<file path="src/rtl/control_unit_pkg.sv">
// Shared encodings for the ezRISC control sequencer: opcodes, ALU codes, step states,
// instruction classes and the bundled control word.
package control_unit_pkg;

   localparam logic [4:0] OpLd   = 5'b00000;
   localparam logic [4:0] OpLdi  = 5'b00001;
   localparam logic [4:0] OpSt   = 5'b00010;
   localparam logic [4:0] OpAdd  = 5'b00011;
   localparam logic [4:0] OpSub  = 5'b00100;
   localparam logic [4:0] OpShr  = 5'b00101;
   localparam logic [4:0] OpShl  = 5'b00110;
   localparam logic [4:0] OpRor  = 5'b00111;
   localparam logic [4:0] OpRol  = 5'b01000;
   localparam logic [4:0] OpAnd  = 5'b01001;
   localparam logic [4:0] OpOr   = 5'b01010;
   localparam logic [4:0] OpAddi = 5'b01011;
   localparam logic [4:0] OpAndi = 5'b01100;
   localparam logic [4:0] OpOri  = 5'b01101;
   localparam logic [4:0] OpMul  = 5'b01110;
   localparam logic [4:0] OpDiv  = 5'b01111;
   localparam logic [4:0] OpNeg  = 5'b10000;
   localparam logic [4:0] OpNot  = 5'b10001;
   localparam logic [4:0] OpIn   = 5'b10101;
   localparam logic [4:0] OpOut  = 5'b10110;
   localparam logic [4:0] OpMfhi = 5'b10111;
   localparam logic [4:0] OpMflo = 5'b11000;
   localparam logic [4:0] OpNop  = 5'b11001;
   localparam logic [4:0] OpHalt = 5'b11010;

   // Same encoding the datapath ALU decodes.
   typedef enum logic [3:0] {
      AluAdd = 4'd0,  AluSub = 4'd1,  AluAnd = 4'd2,  AluOr  = 4'd3,
      AluShr = 4'd4,  AluShl = 4'd5,  AluRor = 4'd6,  AluRol = 4'd7,
      AluMul = 4'd8,  AluDiv = 4'd9,  AluNeg = 4'd10, AluNot = 4'd11
   } alu_op_e;

   typedef enum logic [3:0] {
      StT0 = 4'd0, StT1 = 4'd1, StT2 = 4'd2, StT3 = 4'd3, StT4 = 4'd4,
      StT5 = 4'd5, StT6 = 4'd6, StT7 = 4'd7, StT8 = 4'd8, StT9 = 4'd9,
      StHalt = 4'd15
   } state_e;

   typedef enum logic [3:0] {
      ClsLd, ClsLdi, ClsSt, ClsAlu, ClsAluImm, ClsMulDiv, ClsUnary,
      ClsIn, ClsOut, ClsMfhi, ClsMflo, ClsNop, ClsHalt, ClsIllegal
   } op_class_e;

   typedef struct packed {
      logic    gra;
      logic    grb;
      logic    grc;
      logic    r_in;
      logic    r_out;
      logic    ba_out;
      logic    hi_in;
      logic    hi_out;
      logic    lo_in;
      logic    lo_out;
      logic    pc_in;
      logic    pc_out;
      logic    ir_in;
      logic    z_in;
      logic    z_high_out;
      logic    z_low_out;
      logic    y_in;
      logic    mar_in;
      logic    inport_out;
      logic    outport_in;
      logic    c_out;
      logic    mdr_in;
      logic    mdr_out;
      logic    read;
      logic    write;
      logic    inc_pc;
      logic    illegal_op;
      alu_op_e alu_op;
   } ctrl_t;

   function automatic op_class_e op_class(input logic [4:0] op);
      case (op)
         OpLd:                   return ClsLd;
         OpLdi:                  return ClsLdi;
         OpSt:                   return ClsSt;
         OpAdd, OpSub, OpShr, OpShl,
         OpRor, OpRol, OpAnd, OpOr: return ClsAlu;
         OpAddi, OpAndi, OpOri:  return ClsAluImm;
         OpMul, OpDiv:           return ClsMulDiv;
         OpNeg, OpNot:           return ClsUnary;
         OpIn:                   return ClsIn;
         OpOut:                  return ClsOut;
         OpMfhi:                 return ClsMfhi;
         OpMflo:                 return ClsMflo;
         OpNop:                  return ClsNop;
         OpHalt:                 return ClsHalt;
         default:                return ClsIllegal;
      endcase
   endfunction

   function automatic alu_op_e alu_of(input logic [4:0] op);
      case (op)
         OpAdd, OpAddi: return AluAdd;
         OpSub:         return AluSub;
         OpShr:         return AluShr;
         OpShl:         return AluShl;
         OpRor:         return AluRor;
         OpRol:         return AluRol;
         OpAnd, OpAndi: return AluAnd;
         OpOr, OpOri:   return AluOr;
         OpMul:         return AluMul;
         OpDiv:         return AluDiv;
         OpNeg:         return AluNeg;
         OpNot:         return AluNot;
         default:       return AluAdd;
      endcase
   endfunction

   // Final execute step of each class; the step after it is T0 (or HALT).
   function automatic state_e last_step(input op_class_e cls);
      case (cls)
         ClsLd:              return StT9;
         ClsSt:              return StT8;
         ClsMulDiv:          return StT7;
         ClsLdi, ClsAlu,
         ClsAluImm:          return StT6;
         ClsUnary:           return StT5;
         default:            return StT4;
      endcase
   endfunction

endpackage

</file>
<file path="src/rtl/control_unit.sv">
// Multi-cycle ezRISC control sequencer: a step-state register plus a Moore decode of
// (state, opcode) that drives every datapath control input, one bus transfer per clock.
module control_unit
   import control_unit_pkg::*;
#(
   parameter int unsigned REG_SIZE = 32
) (
   input  logic                clk,
   input  logic                reset,
   input  logic [REG_SIZE-1:0] ir,
   input  logic                stop,
   output logic                run,
   output logic                illegal_op,
   output logic                gra,
   output logic                grb,
   output logic                grc,
   output logic                r_in,
   output logic                r_out,
   output logic                ba_out,
   output logic                hi_in,
   output logic                hi_out,
   output logic                lo_in,
   output logic                lo_out,
   output logic                pc_in,
   output logic                pc_out,
   output logic                ir_in,
   output logic                z_in,
   output logic                z_high_out,
   output logic                z_low_out,
   output logic                y_in,
   output logic                mar_in,
   output logic                inport_out,
   output logic                outport_in,
   output logic                c_out,
   output logic                mdr_in,
   output logic                mdr_out,
   output logic                read,
   output logic                write,
   output logic                inc_pc,
   output logic [3:0]          alu_op
);

   logic [4:0] opcode;
   logic       unused_ir;
   op_class_e  cls;
   state_e     state_q, state_d;
   logic       stop_q;
   ctrl_t      ctrl, ctrl_out;

   assign opcode    = ir[REG_SIZE-1 -: 5];
   assign unused_ir = ^ir[REG_SIZE-6:0];
   assign cls       = op_class(opcode);

   always_ff @(posedge clk) begin
      if (reset) begin
         state_q <= StT0;
         stop_q  <= 1'b0;
      end else begin
         state_q <= state_d;
         if (state_q == StT3) stop_q <= stop;
      end
   end

   always_comb begin
      state_d = state_q;
      unique case (state_q)
         StHalt:                 state_d = StHalt;
         StT0, StT1, StT2, StT3: state_d = state_e'(state_q + 4'd1);
         default: begin
            if (state_q == last_step(cls)) begin
               state_d = (stop_q || cls == ClsHalt) ? StHalt : StT0;
            end else begin
               state_d = state_e'(state_q + 4'd1);
            end
         end
      endcase
   end

   always_comb begin
      ctrl = '0;
      unique case (state_q)
         StT0: begin
            ctrl.pc_out = 1'b1;
            ctrl.mar_in = 1'b1;
            ctrl.inc_pc = 1'b1;
            ctrl.alu_op = AluAdd;
            ctrl.z_in   = 1'b1;
         end
         StT1: begin
            ctrl.z_low_out = 1'b1;
            ctrl.pc_in     = 1'b1;
         end
         StT2: begin
            ctrl.read   = 1'b1;
            ctrl.mdr_in = 1'b1;
         end
         StT3: begin
            ctrl.mdr_out = 1'b1;
            ctrl.ir_in   = 1'b1;
         end
         StHalt: ;
         default: begin
            unique case (cls)
               ClsLd, ClsLdi, ClsSt: begin
                  case (state_q)
                     StT4: begin
                        ctrl.grb    = 1'b1;
                        ctrl.ba_out = 1'b1;
                        ctrl.y_in   = 1'b1;
                     end
                     StT5: begin
                        ctrl.c_out  = 1'b1;
                        ctrl.alu_op = AluAdd;
                        ctrl.z_in   = 1'b1;
                     end
                     StT6: begin
                        ctrl.z_low_out = 1'b1;
                        if (cls == ClsLdi) begin
                           ctrl.gra  = 1'b1;
                           ctrl.r_in = 1'b1;
                        end else begin
                           ctrl.mar_in = 1'b1;
                        end
                     end
                     // T7 of ld is an idle step covering RAM latency.
                     StT7: begin
                        if (cls == ClsSt) begin
                           ctrl.gra    = 1'b1;
                           ctrl.r_out  = 1'b1;
                           ctrl.mdr_in = 1'b1;
                        end
                     end
                     StT8: begin
                        ctrl.read   = (cls == ClsLd);
                        ctrl.mdr_in = (cls == ClsLd);
                        ctrl.write  = (cls == ClsSt);
                     end
                     StT9: begin
                        ctrl.mdr_out = 1'b1;
                        ctrl.gra     = 1'b1;
                        ctrl.r_in    = 1'b1;
                     end
                     default: ;
                  endcase
               end
               ClsAlu, ClsAluImm: begin
                  case (state_q)
                     StT4: begin
                        ctrl.grb   = 1'b1;
                        ctrl.r_out = 1'b1;
                        ctrl.y_in  = 1'b1;
                     end
                     StT5: begin
                        ctrl.alu_op = alu_of(opcode);
                        ctrl.z_in   = 1'b1;
                        ctrl.c_out  = (cls == ClsAluImm);
                        ctrl.grc    = (cls == ClsAlu);
                        ctrl.r_out  = (cls == ClsAlu);
                     end
                     StT6: begin
                        ctrl.z_low_out = 1'b1;
                        ctrl.gra       = 1'b1;
                        ctrl.r_in      = 1'b1;
                     end
                     default: ;
                  endcase
               end
               ClsMulDiv: begin
                  case (state_q)
                     StT4: begin
                        ctrl.gra   = 1'b1;
                        ctrl.r_out = 1'b1;
                        ctrl.y_in  = 1'b1;
                     end
                     StT5: begin
                        ctrl.grb    = 1'b1;
                        ctrl.r_out  = 1'b1;
                        ctrl.alu_op = alu_of(opcode);
                        ctrl.z_in   = 1'b1;
                     end
                     StT6: begin
                        ctrl.z_low_out = 1'b1;
                        ctrl.lo_in     = 1'b1;
                     end
                     StT7: begin
                        ctrl.z_high_out = 1'b1;
                        ctrl.hi_in      = 1'b1;
                     end
                     default: ;
                  endcase
               end
               ClsUnary: begin
                  if (state_q == StT4) begin
                     ctrl.grb    = 1'b1;
                     ctrl.r_out  = 1'b1;
                     ctrl.alu_op = alu_of(opcode);
                     ctrl.z_in   = 1'b1;
                  end else if (state_q == StT5) begin
                     ctrl.z_low_out = 1'b1;
                     ctrl.gra       = 1'b1;
                     ctrl.r_in      = 1'b1;
                  end
               end
               ClsIn: begin
                  ctrl.inport_out = (state_q == StT4);
                  ctrl.gra        = (state_q == StT4);
                  ctrl.r_in       = (state_q == StT4);
               end
               ClsOut: begin
                  ctrl.gra        = (state_q == StT4);
                  ctrl.r_out      = (state_q == StT4);
                  ctrl.outport_in = (state_q == StT4);
               end
               ClsMfhi: begin
                  ctrl.hi_out = (state_q == StT4);
                  ctrl.gra    = (state_q == StT4);
                  ctrl.r_in   = (state_q == StT4);
               end
               ClsMflo: begin
                  ctrl.lo_out = (state_q == StT4);
                  ctrl.gra    = (state_q == StT4);
                  ctrl.r_in   = (state_q == StT4);
               end
               ClsIllegal: ctrl.illegal_op = (state_q == StT4);
               default: ;
            endcase
         end
      endcase
   end

   // Outputs act on the edge that ends the step, so holding them low while reset is high
   // keeps an aborted instruction from landing a partial register or memory write.
   assign ctrl_out = reset ? '0 : ctrl;

   assign run        = (state_q != StHalt);
   assign illegal_op = ctrl_out.illegal_op;
   assign gra        = ctrl_out.gra;
   assign grb        = ctrl_out.grb;
   assign grc        = ctrl_out.grc;
   assign r_in       = ctrl_out.r_in;
   assign r_out      = ctrl_out.r_out;
   assign ba_out     = ctrl_out.ba_out;
   assign hi_in      = ctrl_out.hi_in;
   assign hi_out     = ctrl_out.hi_out;
   assign lo_in      = ctrl_out.lo_in;
   assign lo_out     = ctrl_out.lo_out;
   assign pc_in      = ctrl_out.pc_in;
   assign pc_out     = ctrl_out.pc_out;
   assign ir_in      = ctrl_out.ir_in;
   assign z_in       = ctrl_out.z_in;
   assign z_high_out = ctrl_out.z_high_out;
   assign z_low_out  = ctrl_out.z_low_out;
   assign y_in       = ctrl_out.y_in;
   assign mar_in     = ctrl_out.mar_in;
   assign inport_out = ctrl_out.inport_out;
   assign outport_in = ctrl_out.outport_in;
   assign c_out      = ctrl_out.c_out;
   assign mdr_in     = ctrl_out.mdr_in;
   assign mdr_out    = ctrl_out.mdr_out;
   assign read       = ctrl_out.read;
   assign write      = ctrl_out.write;
   assign inc_pc     = ctrl_out.inc_pc;
   assign alu_op     = ctrl_out.alu_op;

endmodule
</file>
<file path="config.mk">
export PLATFORM = asap7
export DESIGN_NAME = control_unit
export DESIGN_NICKNAME = d
export VERILOG_FILES = /design/src/rtl/control_unit_pkg.sv /design/src/rtl/control_unit.sv
export SDC_FILE = /design/constraint.sdc
export NUM_CORES = 1
export LEC_CHECK = 0
export CAP_MARGIN = 25
export CORE_UTILIZATION = 59
export CORNER = BC
export DETAILED_ROUTE_END_ITERATION = 10
export DONT_BUFFER_PORTS = 1
export PLACE_DENSITY = 0.77
export SLEW_MARGIN = 0
export SYNTH_ARGS = -nofsm -noshare
export SYNTH_HDL_FRONTEND = slang
export SYNTH_SLANG_ARGS = --single-unit
</file>
<file path="constraint.sdc">
# times in ps, capacitances in fF
create_clock -name clk -period 230 [get_ports clk]
set_input_delay 34.5 -clock clk [delete_from_list [all_inputs] [get_ports clk]]
set_output_delay 34.5 -clock clk [all_outputs]
set_load 5 [all_outputs]
</file>
Yosys cells after proc, flatten, opt, wreduce, memory -nomap -nowiden
Memory sizes are Yosys's and may differ from the RTL's.
Index checks and enable logic that the tools add are counted.
- register bits: 5
- bits in read-only memories: 512
- input bits: 35
- output and inout port bits: 32
- logic and storage cells: 112
- memories: 4
- memory list (name ; depth ; width ; read ports ; clocked after memory_dff ; write ports ; line ; RTL):
    (no name shown) ; 32 ; 4 ; 1 ; 0 ; 0 ; control_unit_pkg.sv:100 ; case (op)
    (no name shown) ; 32 ; 4 ; 1 ; 0 ; 0 ; control_unit_pkg.sv:100 ;
    (no name shown) ; 32 ; 4 ; 1 ; 0 ; 0 ; control_unit_pkg.sv:100 ;
    (no name shown) ; 32 ; 4 ; 1 ; 0 ; 0 ; control_unit_pkg.sv:80 ; case (op)
- $add $sub $neg: 1
- equal/unequal tests: 24
- muxes and demuxes: 64
- reductions and logical operators: 17
- operators with widths (cell ; count):
    $eq A4 B3 Y1 const B ; 8
    $eq A4 B4 Y1 const B ; 8
    $mux W1 ; 32
    $mux W4 ; 8
    $mux W31 ; 1
    $pmux W1 S2 ; 13
    $reduce_or A4 Y1 ; 6
    $pmux W4 S5 ; 1
    $eq A4 B2 Y1 const B ; 4
    $pmux W4 S3 ; 1
    $reduce_or A6 Y1 ; 2
    $mux W10 ; 1
    $pmux W1 S5 ; 2
    $reduce_or A3 Y1 ; 3
    $eq A4 B1 Y1 const B ; 2
    $logic_not A4 Y1 ; 2
    $pmux W4 S2 ; 1
    $reduce_or A5 Y1 ; 1
    $add A4 B1 Y4 const B ; 1
    $eq A4 B4 Y1 ; 1
    $ne A4 B4 Y1 const B ; 1
    $pmux W1 S4 ; 1
    $reduce_or A2 Y1 ; 2
    $mux W3 ; 1
    other kinds (3) ; 3

Logic depth before layout (Yosys ltp)
Gate-level depths: netlist (run 1).
An unclocked memory read counts as a cell.
- depth after elaboration: 8
- mapped depth: 8
- gate-level depth less buffers: 6

Worst setup path after synthesis (run 1)
OpenSTA, ideal clock, no wires.
- kind: register -> output
- from: register state_q[2]
- to: output gra
- arrival time: 192.1 ps
- required time: 195.5 ps
- path slack: 3.4 ps
- stages on the path, launching flop included: 8
- buffers on the path: 1
- cell sequence: DFFHQNx1 -> BUFx3 -> INVx2 -> AND4x1 -> OA211x2 -> AO221x1 -> AO221x2 -> OR2x2
- longest elaborated chain between the ends: 6
- elaborated cells on any way between the ends: 19
- classes of those cells: 9 x eq/ne; 8 x mux; 2 x reduce/logical
- RTL lines (what ; line ; RTL):
    start, declared ; control_unit.sv:46 ; state_e state_q, state_d;
    start signal, assigned ; control_unit.sv:56 ; state_q <= StT0;
    start signal, assigned ; control_unit.sv:59 ; state_q <= state_d;
    $eq A4 B3 Y1 ; control_unit.sv:198 ; end else if (state_q == StT5) begin
    $mux W1 ; control_unit.sv:198 ;
    $mux W1 ; control_unit.sv:193 ; if (state_q == StT4) begin
    $pmux W1 S5 ; control_unit.sv:103 ; unique case (cls)
    $mux W10 (*) ; control_unit.sv:81 ; unique case (state_q)
    $mux W31 (*) ; control_unit.sv:233 ; assign ctrl_out = reset ? '0 : ctrl;
    end, declared ; control_unit.sv:14 ; output logic gra,
Every way passes the cells marked *; elsewhere a longest branch is shown, timed or not.

Worst setup path in the final report (run 1)
- from: register state_q[3]
- to: output r_out
- longest elaborated chain between the ends: 6
- elaborated cells on any way between the ends: 17
- classes of those cells: 7 x eq/ne; 7 x mux; 3 x reduce/logical
- RTL lines (what ; line ; RTL):
    $eq A4 B3 Y1, on equally long branches ; n/a ;
    $reduce_or A2 Y1 (no line) ; n/a ;
    $mux W1 ; control_unit.sv:169 ; case (state_q)
    $pmux W1 S5 ; control_unit.sv:103 ;
    $mux W10 (*) ; control_unit.sv:81 ;
    $mux W31 (*) ; control_unit.sv:233 ;
    end, declared ; control_unit.sv:18 ; output logic r_out,
Marked as above.

==> results_dict.tcl, run 1 <==
set metrics [dict create \
    cp.required_ps 196 \
    ys.flop_type "DFFHQNx1" \
    power_density_mw_per_mm2 9260 \
    cts-buffers-inserted 3 \
    grt_max_degree 20 \
    worstSetupStartpointType "register" \
    rows 20 \
    clock.fmax_mhz 4200 \
    slowest_stage "DFFHQNx2" \
    worst_path_largest_cell_delay_ps 52 \
    hold_violations 0 \
    grt_usage_pct 10.0 \
    ys_ff_latch 5 \
    min_period_ps 238 \
    drt_iter0_drc 84 \
    syn_nets 225 \
    dr_total_vias 1930 \
    fin_crit_sh_pct 104 \
    yosysWarningCount 1 \
    drtPass1Iterations 3 \
    combPwrFrac_pct 59.3 \
    run_status "complete, but fails checks" \
    diodes 0 \
    clk_latency_ps 27 \
    synth_area_um2 18.5 \
    grt_setup_unrepaired "true" \
    drv_cap 0 \
    io_buffers 0 \
    ctsHoldBuffers 0 \
    tightestPinTransition_ps 64.8 \
    violations "negative setup slack" \
    tritoncts "done" \
    viasPerCell 7.94 \
    async_flop_share_pct 0 \
    crit_chain "NAND2x1 > OR3x2 > OA21x2 > AO21x1 > OA211x2 > NOR2x2" \
    finalMaxSlewViolations 0 \
    setup_viol 4 \
    die-area_um2 57.7 \
    die_height_um 7.60 \
    clockBufferDepth 2 \
    finalInstanceArea_um2 21.4 \
    syn_avg_cell_area_um2 0.0973 \
    intPower_mw 0.118 \
    pwr-share-seq_pct 21.9 \
    fin_ws_ps -8.29 \
    area_growth_syn_to_layout_pct 15.9 \
    finClkSkew_ps 1.65 \
    clkTransAtPathRegs_ps 9 \
    ant_nets 0 \
    start_util_pct 61.6 \
    drc_errors 0 \
    io_pins 67 \
    place_area_um2 19.8 \
    fp.dieW_um 7.60 \
    p_leak_nw 15.3 \
    overflow 0 \
    cts-root-buf "BUFx2" \
    coreArea_um2 30.0 \
    maxSlewHeadroom_pct 79.8 \
    cp-end-kind "output pin" \
    finalPower_mw 0.199 \
    arrival_ps 204 \
    clkSinkCount 5 \
    min_path_type "input port to register" \
    routed_wl_um 505 \
    netSwitchingFraction_pct 40.6 \
    place_congestion 0.503 \
    pwr-share-clk_pct 18.8 \
    h-tree-depth 1 \
    fillers 167 \
    routed_wire_length_per_instance_um 2.08 \
    syn-instance-count 190 \
    pre_cts_slack_ps 14.2 \
    drive_gt1_share_pct 37.9 \
    grt_pass1_wl_um 766 \
    seq_area_frac_synth_pct 7.89 \
    hpwlAfterDp_um 362 \
    synth.distinct_cells 29 \
    grt_pass1_vias 1623 \
    crit_fanout 7 \
    p_sw_mw 0.0807 \
    critical_path_class "register to output pin" \
    ir_worst_vdd_mv 7.63 \
    nets 239 \
]
==> cell type report <==
| class | count | area, µm² | share of cell area, % |
|---|---|---|---|
| inverters | 21 | 0.962 | 4.49 |
| repair buffers | 27 | 2.48 | 11.6 |
| flip-flops and latches | 5 | 1.50 | 7.01 |
| multi-input cells | 146 | 15.0 | 70.1 |
| well taps | 40 | 1.17 | 5.44 |
| clock buffers | 4 | 0.292 | 1.36 |
==> Yosys cell counts (3+ instances only) <==
cell type	instances	area [µm²]
BUFx3	5	0.437
AND2x2	9	0.787
NOR2x1	12	1.05
AO221x2	3	0.481
OR3x1	13	1.14
AO32x1	4	0.467
OAI21x1	5	0.583
DFFHQNx1	5	1.46
OR4x1	7	0.714
AO21x1	16	1.40
INVx1	19	0.831
NAND2x1	13	1.14
AND4x1	7	0.714
XNOR2x2	4	0.642
AND3x1	22	1.92
BUFx2	11	0.802
OA211x2	6	0.700
OR2x2	6	0.525
AOI21x1	6	0.700
OA21x2	4	0.408
==> state kept, by name, indices dropped and copies added (netlist names) <==
name,cells
stop_q,1
state_q,4
==> logic make-up (layout without fill, tap and decap cells) <==
kind of cell    after synthesis  after routing  synth area share (%)
flops                         5              5                  7.89
buf+inv                      39             52                  13.4
xor+xnor                      4              4                  3.47
simple gates                 93             93                  45.8
compound gates               49             49                  29.4
==> stage by stage <==
stage               setup TNS, ps  std cells  hold WS [ps]  utilization (%)
floorplan                       0        190          45.6                -
global placement                0        231          30.7             65.9
detailed placement              0        231          31.2             65.9
CTS                         -9.89        243          4.21             70.2
global route                -45.7        243          3.78             71.4
finish                      -25.4        243          4.26             71.4
==> metal layers <==
metal,wire (µm),track usage (%),vias to the layer above
M7,0,0,-
M6,0,0,0
M5,9,1.53,0
M4,64,2.85,21
M3,261,20.8,179
M2,170,23.3,1028
M1,-,-,702
==> timing repair <==
item	CTS	global route
setup buffers	8	0
resized for setup	11	6
setup endpoints to repair	9	10
pin swaps	12	8
==> critical path, delay by kind of cell, from the launching register on <==
kind	cells	cell delay, ps
flops	1	52
simple gates	3	60
compound gates	3	64
==> power groups by stage <==
stage	logic (mW)	clock network, mW	registers [mW]
floorplan	0.104	0	0.0411
global placement	0.105	0	0.0442
detailed placement	0.106	0	0.0442
CTS	0.114	0.0371	0.0430
global route	0.121	0.0389	0.0437
finish	0.118	0.0372	0.0435
==> worst paths after layout <==
path	from	endpoint	slack (ps)	cells past startpoint
setup / recovery	state_q[3]	r_out	-8	6
hold reg to reg	stop_q	state_q[3]	55	3
hold / removal	reset	state_q[3]	4	1
setup reg to reg	state_q[2]	state_q[0]	37	7
==> placed cells by master (no fill, tap or decap), types with 2 or more instances in the layout <==
cell type	synthesis	layout
OR3x2	1	2
BUFx3	5	25
AOI21x1	6	6
AO221x2	3	3
AO221x1	2	2
AND3x4	0	2
AND3x1	22	20
OR4x1	7	7
AND4x2	0	2
AND2x2	9	8
BUFx6f	2	2
OR2x2	6	5
OA21x2	4	4
DFFHQNx1	5	2
INVx2	2	3
BUFx2	11	4
AND4x1	7	5
XNOR2x2	4	4
NAND2x1	13	13
OA211x2	6	6
AO22x1	2	2
AO32x1	4	4
DFFHQNx2	0	3
INVx1	19	18
OR3x1	13	12
NOR2x1	12	11
OAI21x1	5	5
AO21x1	16	16
Note: power is estimated with default switching activity, not from simulation.
==> run 2, diff against run 1 <==
--- a/config.mk
+++ b/config.mk
@@ -10,6 +10,7 @@
 export CORNER = BC
 export DETAILED_ROUTE_END_ITERATION = 10
 export DONT_BUFFER_PORTS = 1
+export MAX_ROUTING_LAYER = M5
 export PLACE_DENSITY = 0.77
 export SLEW_MARGIN = 0
 export SYNTH_ARGS = -nofsm -noshare
==> results_dict.tcl, run 2 (synthesis results as in run 1) <==
set metrics [dict create \
    cp.required_ps 196 \
    diodes 0 \
    run_status "complete, but fails checks" \
    tns_ps -26.1 \
    whs_ps 4.03 \
    hold_violations 0 \
    drtPass1Iterations 3 \
    finalMaxSlewViolations 0 \
    layout_commonest_cell "BUFx3" \
    fin_ws_ps -8.24 \
    overflow 0 \
    finClkSkew_ps 1.70 \
    crit_fanout 7 \
    routed_wl_um 507 \
    nets 239 \
    tightestPinTransition_ps 64.8 \
    seqCellArea_um2 1.50 \
    reg_top3 "state_q x4, stop_q x1" \
    fillers 167 \
    ir_worst_vdd_mv 7.65 \
    crit_chain "NAND2x1 > OR3x2 > OA21x2 > AO21x1 > OA211x2 > NOR2x2" \
    grt_setup_unrepaired "true" \
    viasPerCell 7.81 \
    clk_latency_ps 27 \
    clock.fmax_mhz 4200 \
    critical_path_class "register to output pin" \
    fin_crit_sh_pct 104 \
    die_height_um 7.60 \
    dr_total_vias 1898 \
    cp_top_family "compound AO/OA/AOI/OAI gates" \
    drive_gt1_share_pct 37.9 \
    clkTransAtPathRegs_ps 9 \
    fp.dieW_um 7.60 \
    cp-end-kind "output pin" \
    multi_input_area_um2 15.0 \
    worst_path_largest_cell_delay_ps 51 \
    min_period_ps 238 \
    grt_pass1_vias 1630 \
    drt_iter0_drc 66 \
    worst-path-buf-inv 0 \
    worstSetupStartpointType "register" \
    drv_cap 0 \
    setup_viol 5 \
    hpwlAfterDp_um 362 \
    clockBufferDepth 2 \
    drc_errors 0 \
    coreArea_um2 30.0 \
    grt_usage_pct 13.0 \
    cts-root-buf "BUFx2" \
    min_path_type "input port to register" \
    io_pins 67 \
    grt_pass1_wl_um 764 \
    io_buffers 0 \
    start_util_pct 61.6 \
    finalPower_mw 0.199 \
    postLayoutCoreUtil_pct 71.4 \
    violations "negative setup slack" \
    most-common-layout-cells "BUFx3, AND3x1, INVx1, AO21x1, NAND2x1" \
    area_growth_syn_to_layout_pct 15.9 \
    largest_register_ffs 4 \
    slowest_stage "DFFHQNx2" \
    h-tree-depth 1 \
    ant_nets 0 \
    arrival_ps 204 \
    clkSinkCount 5 \
    maxSlewHeadroom_pct 79.7 \
    top_register "state_q" \
    grt_max_degree 20 \
    p_leak_nw 15.3 \
    routed_wire_length_per_instance_um 2.09 \
    place_congestion 0.531 \
    power_density_mw_per_mm2 9290 \
    die-area_um2 57.7 \
    rows 20 \
    ctsHoldBuffers 0 \
    cts-buffers-inserted 3 \
    tritoncts "done" \
]
==> run 2: cell counts in the layout (fill, tap and decap cells not counted) <==
No cell type changed its count.
==> run 2: layout make-up <==
cell class,count,area share (%)
Clock buffer,4,1.36
Inverter,21,4.49
Sequential cell,5,7.01
Tap cell,40,5.44
Timing Repair Buffer,27,11.6
Multi-Input combinational cell,146,70.1
==> run 2: per-stage QoR <==
| stage | instance area (µm²) | cells | worst slack (ps) |
|---|---|---|---|
| 4_1_cts | 21.1 | 243 | -3.06 |
| 3_3_place_gp | 19.8 | 231 | 15.9 |
| 2_1_floorplan | 18.5 | 190 | 3.40 |
| 6_report | 21.4 | 243 | -8.24 |
| 5_1_grt | 21.4 | 243 | -12.2 |
| 3_5_place_dp | 19.8 | 231 | 14.2 |
==> run 2: report_power, final <==
group | internal, mW | switching (mW)
registers | 0.0385 | 0.00492
clock network | 0.0228 | 0.0146
logic | 0.0565 | 0.0616
==> run 2: worst paths after layout <==
path	slack, ps	from	to	cells after the start
worst min register to register	56	stop_q	state_q[3]	3
worst max register to register	38	state_q[2]	state_q[0]	7
worst max-delay path	-8	state_q[3]	r_out	6
worst min-delay path	4	reset	state_q[3]	1
==> run 2: routing by layer <==
layer / wire length [µm] / vias up / global-route usage [%] / share of wire [%]
M1: - / 702 / - / -
M2: 160 / 1005 / 22.7 / 32
M3: 261 / 173 / 20.6 / 51
M4: 73 / 18 / 3.06 / 14
M5: 12 / 0 / 1.97 / 2.4
M6: 0 / 0 / - / 0
M7: 0 / - / - / 0
==> run 2: timing repair <==
action / in CTS / in global routing
gates cloned: 0 / 0
setup buffers: 8 / 0
setup endpoints to repair: 9 / 10
pin swaps: 12 / 7
hold endpoints to repair: 0 / 0
gates resized for setup: 11 / 6
==> run 3, diff against run 2 <==
--- a/config.mk
+++ b/config.mk
@@ -6,6 +6,7 @@
 export NUM_CORES = 1
 export LEC_CHECK = 0
 export CAP_MARGIN = 25
+export CORE_ASPECT_RATIO = 0.6
 export CORE_UTILIZATION = 59
 export CORNER = BC
 export DETAILED_ROUTE_END_ITERATION = 10
==> results_dict.tcl, run 3 (synthesis results as in run 1) <==
set metrics [dict create \
    clkSinkCount 5 \
    whs_ps 5.52 \
    h-tree-depth 1 \
    maxSlewHeadroom_pct 79.6 \
    tns_ps -32.1 \
    final-instance-count-excl-fill 230 \
    clockBufferDepth 2 \
    clk_latency_ps 28 \
    finalInstanceArea_um2 20.9 \
    worst-path-buf-inv 1 \
    setup_viol 5 \
    grt_setup_unrepaired "true" \
    violations "negative setup slack" \
    run_status "complete, but fails checks" \
    dr_total_vias 1869 \
    diodes 0 \
    die-area_um2 58.5 \
    viasPerCell 8.13 \
    finalPower_mw 0.197 \
    area_growth_syn_to_layout_pct 13.3 \
    slowest_stage "DFFHQNx2" \
    seqCellArea_um2 1.50 \
    hpwlAfterDp_um 379 \
    cp.required_ps 196 \
    nets 236 \
    combPwrFrac_pct 58.2 \
    fin_ws_ps -9.36 \
    fillers 143 \
    pwr-share-clk_pct 19.6 \
    reg_top3 "state_q x4, stop_q x1" \
    multi_input_area_um2 15.1 \
    cts-buffers-inserted 3 \
    crit_chain "BUFx3 > OR3x2 > OA21x2 > AO21x1 > OA211x2 > NOR2x2" \
    drc_errors 0 \
    grt_pass1_wl_um 764 \
    dp.cells 218 \
    layout_commonest_cell "BUFx3" \
    worst_path_largest_cell_delay_ps 49 \
    tightestPinTransition_ps 65.4 \
    start_util_pct 63.6 \
    tritoncts "done" \
    clkTransAtPathRegs_ps 9 \
    cp-end-kind "output pin" \
    ant_nets 0 \
    netSwitchingFraction_pct 41.0 \
    rows 15 \
    drv_cap 0 \
    min_path_type "input port to register" \
    crit_fanout 4 \
    drt_iter0_drc 66 \
    coreArea_um2 29.1 \
    io_pins 67 \
    min_period_ps 239 \
    grt_usage_pct 13.1 \
    place_congestion 0.620 \
    die_height_um 6.34 \
    p_leak_nw 15.0 \
    rrSetupSlack_ps 29 \
    fp.dieW_um 9.23 \
    critical_path_class "register to output pin" \
    overflow 0 \
    hold_violations 0 \
    place_area_um2 19.3 \
    top_register "state_q" \
    cts-root-buf "BUFx2" \
    drive_gt1_share_pct 38.5 \
    routed_wire_length_per_instance_um 2.13 \
    grt_pass1_vias 1579 \
    grt_max_degree 20 \
    power_density_mw_per_mm2 9400 \
    clock.fmax_mhz 4180 \
    worstSetupStartpointType "register" \
    routed_wl_um 490 \
    largest_register_ffs 4 \
    io_buffers 0 \
    most-common-layout-cells "BUFx3, AND3x1, INVx1, AO21x1, NAND2x1" \
    finalMaxSlewViolations 0 \
    drtPass1Iterations 4 \
    p_sw_mw 0.0807 \
    arrival_ps 205 \
    pwr-share-seq_pct 22.3 \
    finClkSkew_ps 1.39 \
    intPower_mw 0.116 \
    ctsHoldBuffers 0 \
    cp_top_family "compound AO/OA/AOI/OAI gates" \
    fin_crit_sh_pct 104 \
    ir_worst_vdd_mv 2.67 \
]
==> run 3: cell count changes in the layout (fill, tap and decap cells not counted), sizes merged <==
cell,previous run,this run
BUF,31,28
==> run 3: final cells by class <==
class	instances	share of cell area [%]
flip-flops and latches	5	7.17
well taps	30	4.18
multi-input cells	146	72.0
repair buffers	24	10.6
inverters	21	4.67
clock buffers	4	1.39
==> run 3: per-layer routing <==
| layer | track usage [%] | vias up | wire (µm) |
|---|---|---|---|
| M2 | 25.9 | 907 | 171 |
| M6 | - | 0 | 0 |
| M3 | 16.7 | 239 | 199 |
| M1 | - | 696 | - |
| M4 | 4.43 | 27 | 103 |
| M7 | - | - | 0 |
| M5 | 2.36 | 0 | 16 |
==> run 3: stage by stage <==
step / worst slack (ps) / util, %
after CTS: -8.21 / 70.5
after global placement: 12.1 / 66.3
after detailed placement: 9.35 / 66.3
final: -9.36 / 72.0
after global routing: -13.4 / 72.0
after floorplan: 3.40 / -
==> run 3: final timing paths <==
path | startpoint | endpoint | cells after the start
worst max-delay path | state_q[2] | r_out | 6
worst min-delay path | reset | state_q[3] | 1
worst max register to register | state_q[3] | state_q[2] | 6
worst min register to register | stop_q | state_q[3] | 3
==> run 3: power groups by stage <==
stage / sequential, mW / clock (mW) / combinational [mW]
6_report: 0.0438 / 0.0385 / 0.115
5_1_grt: 0.0439 / 0.0403 / 0.118
4_1_cts: 0.0436 / 0.0382 / 0.111
3_5_place_dp: 0.0443 / 0 / 0.106
3_3_place_gp: 0.0441 / 0 / 0.105
2_1_floorplan: 0.0411 / 0 / 0.104
==> run 3: what timing repair did <==
item                                    CTS  global route
gates resized for setup                  13             7
endpoints found under the setup margin   13            14
setup buffers                             6             2
pin swaps                                 5             5
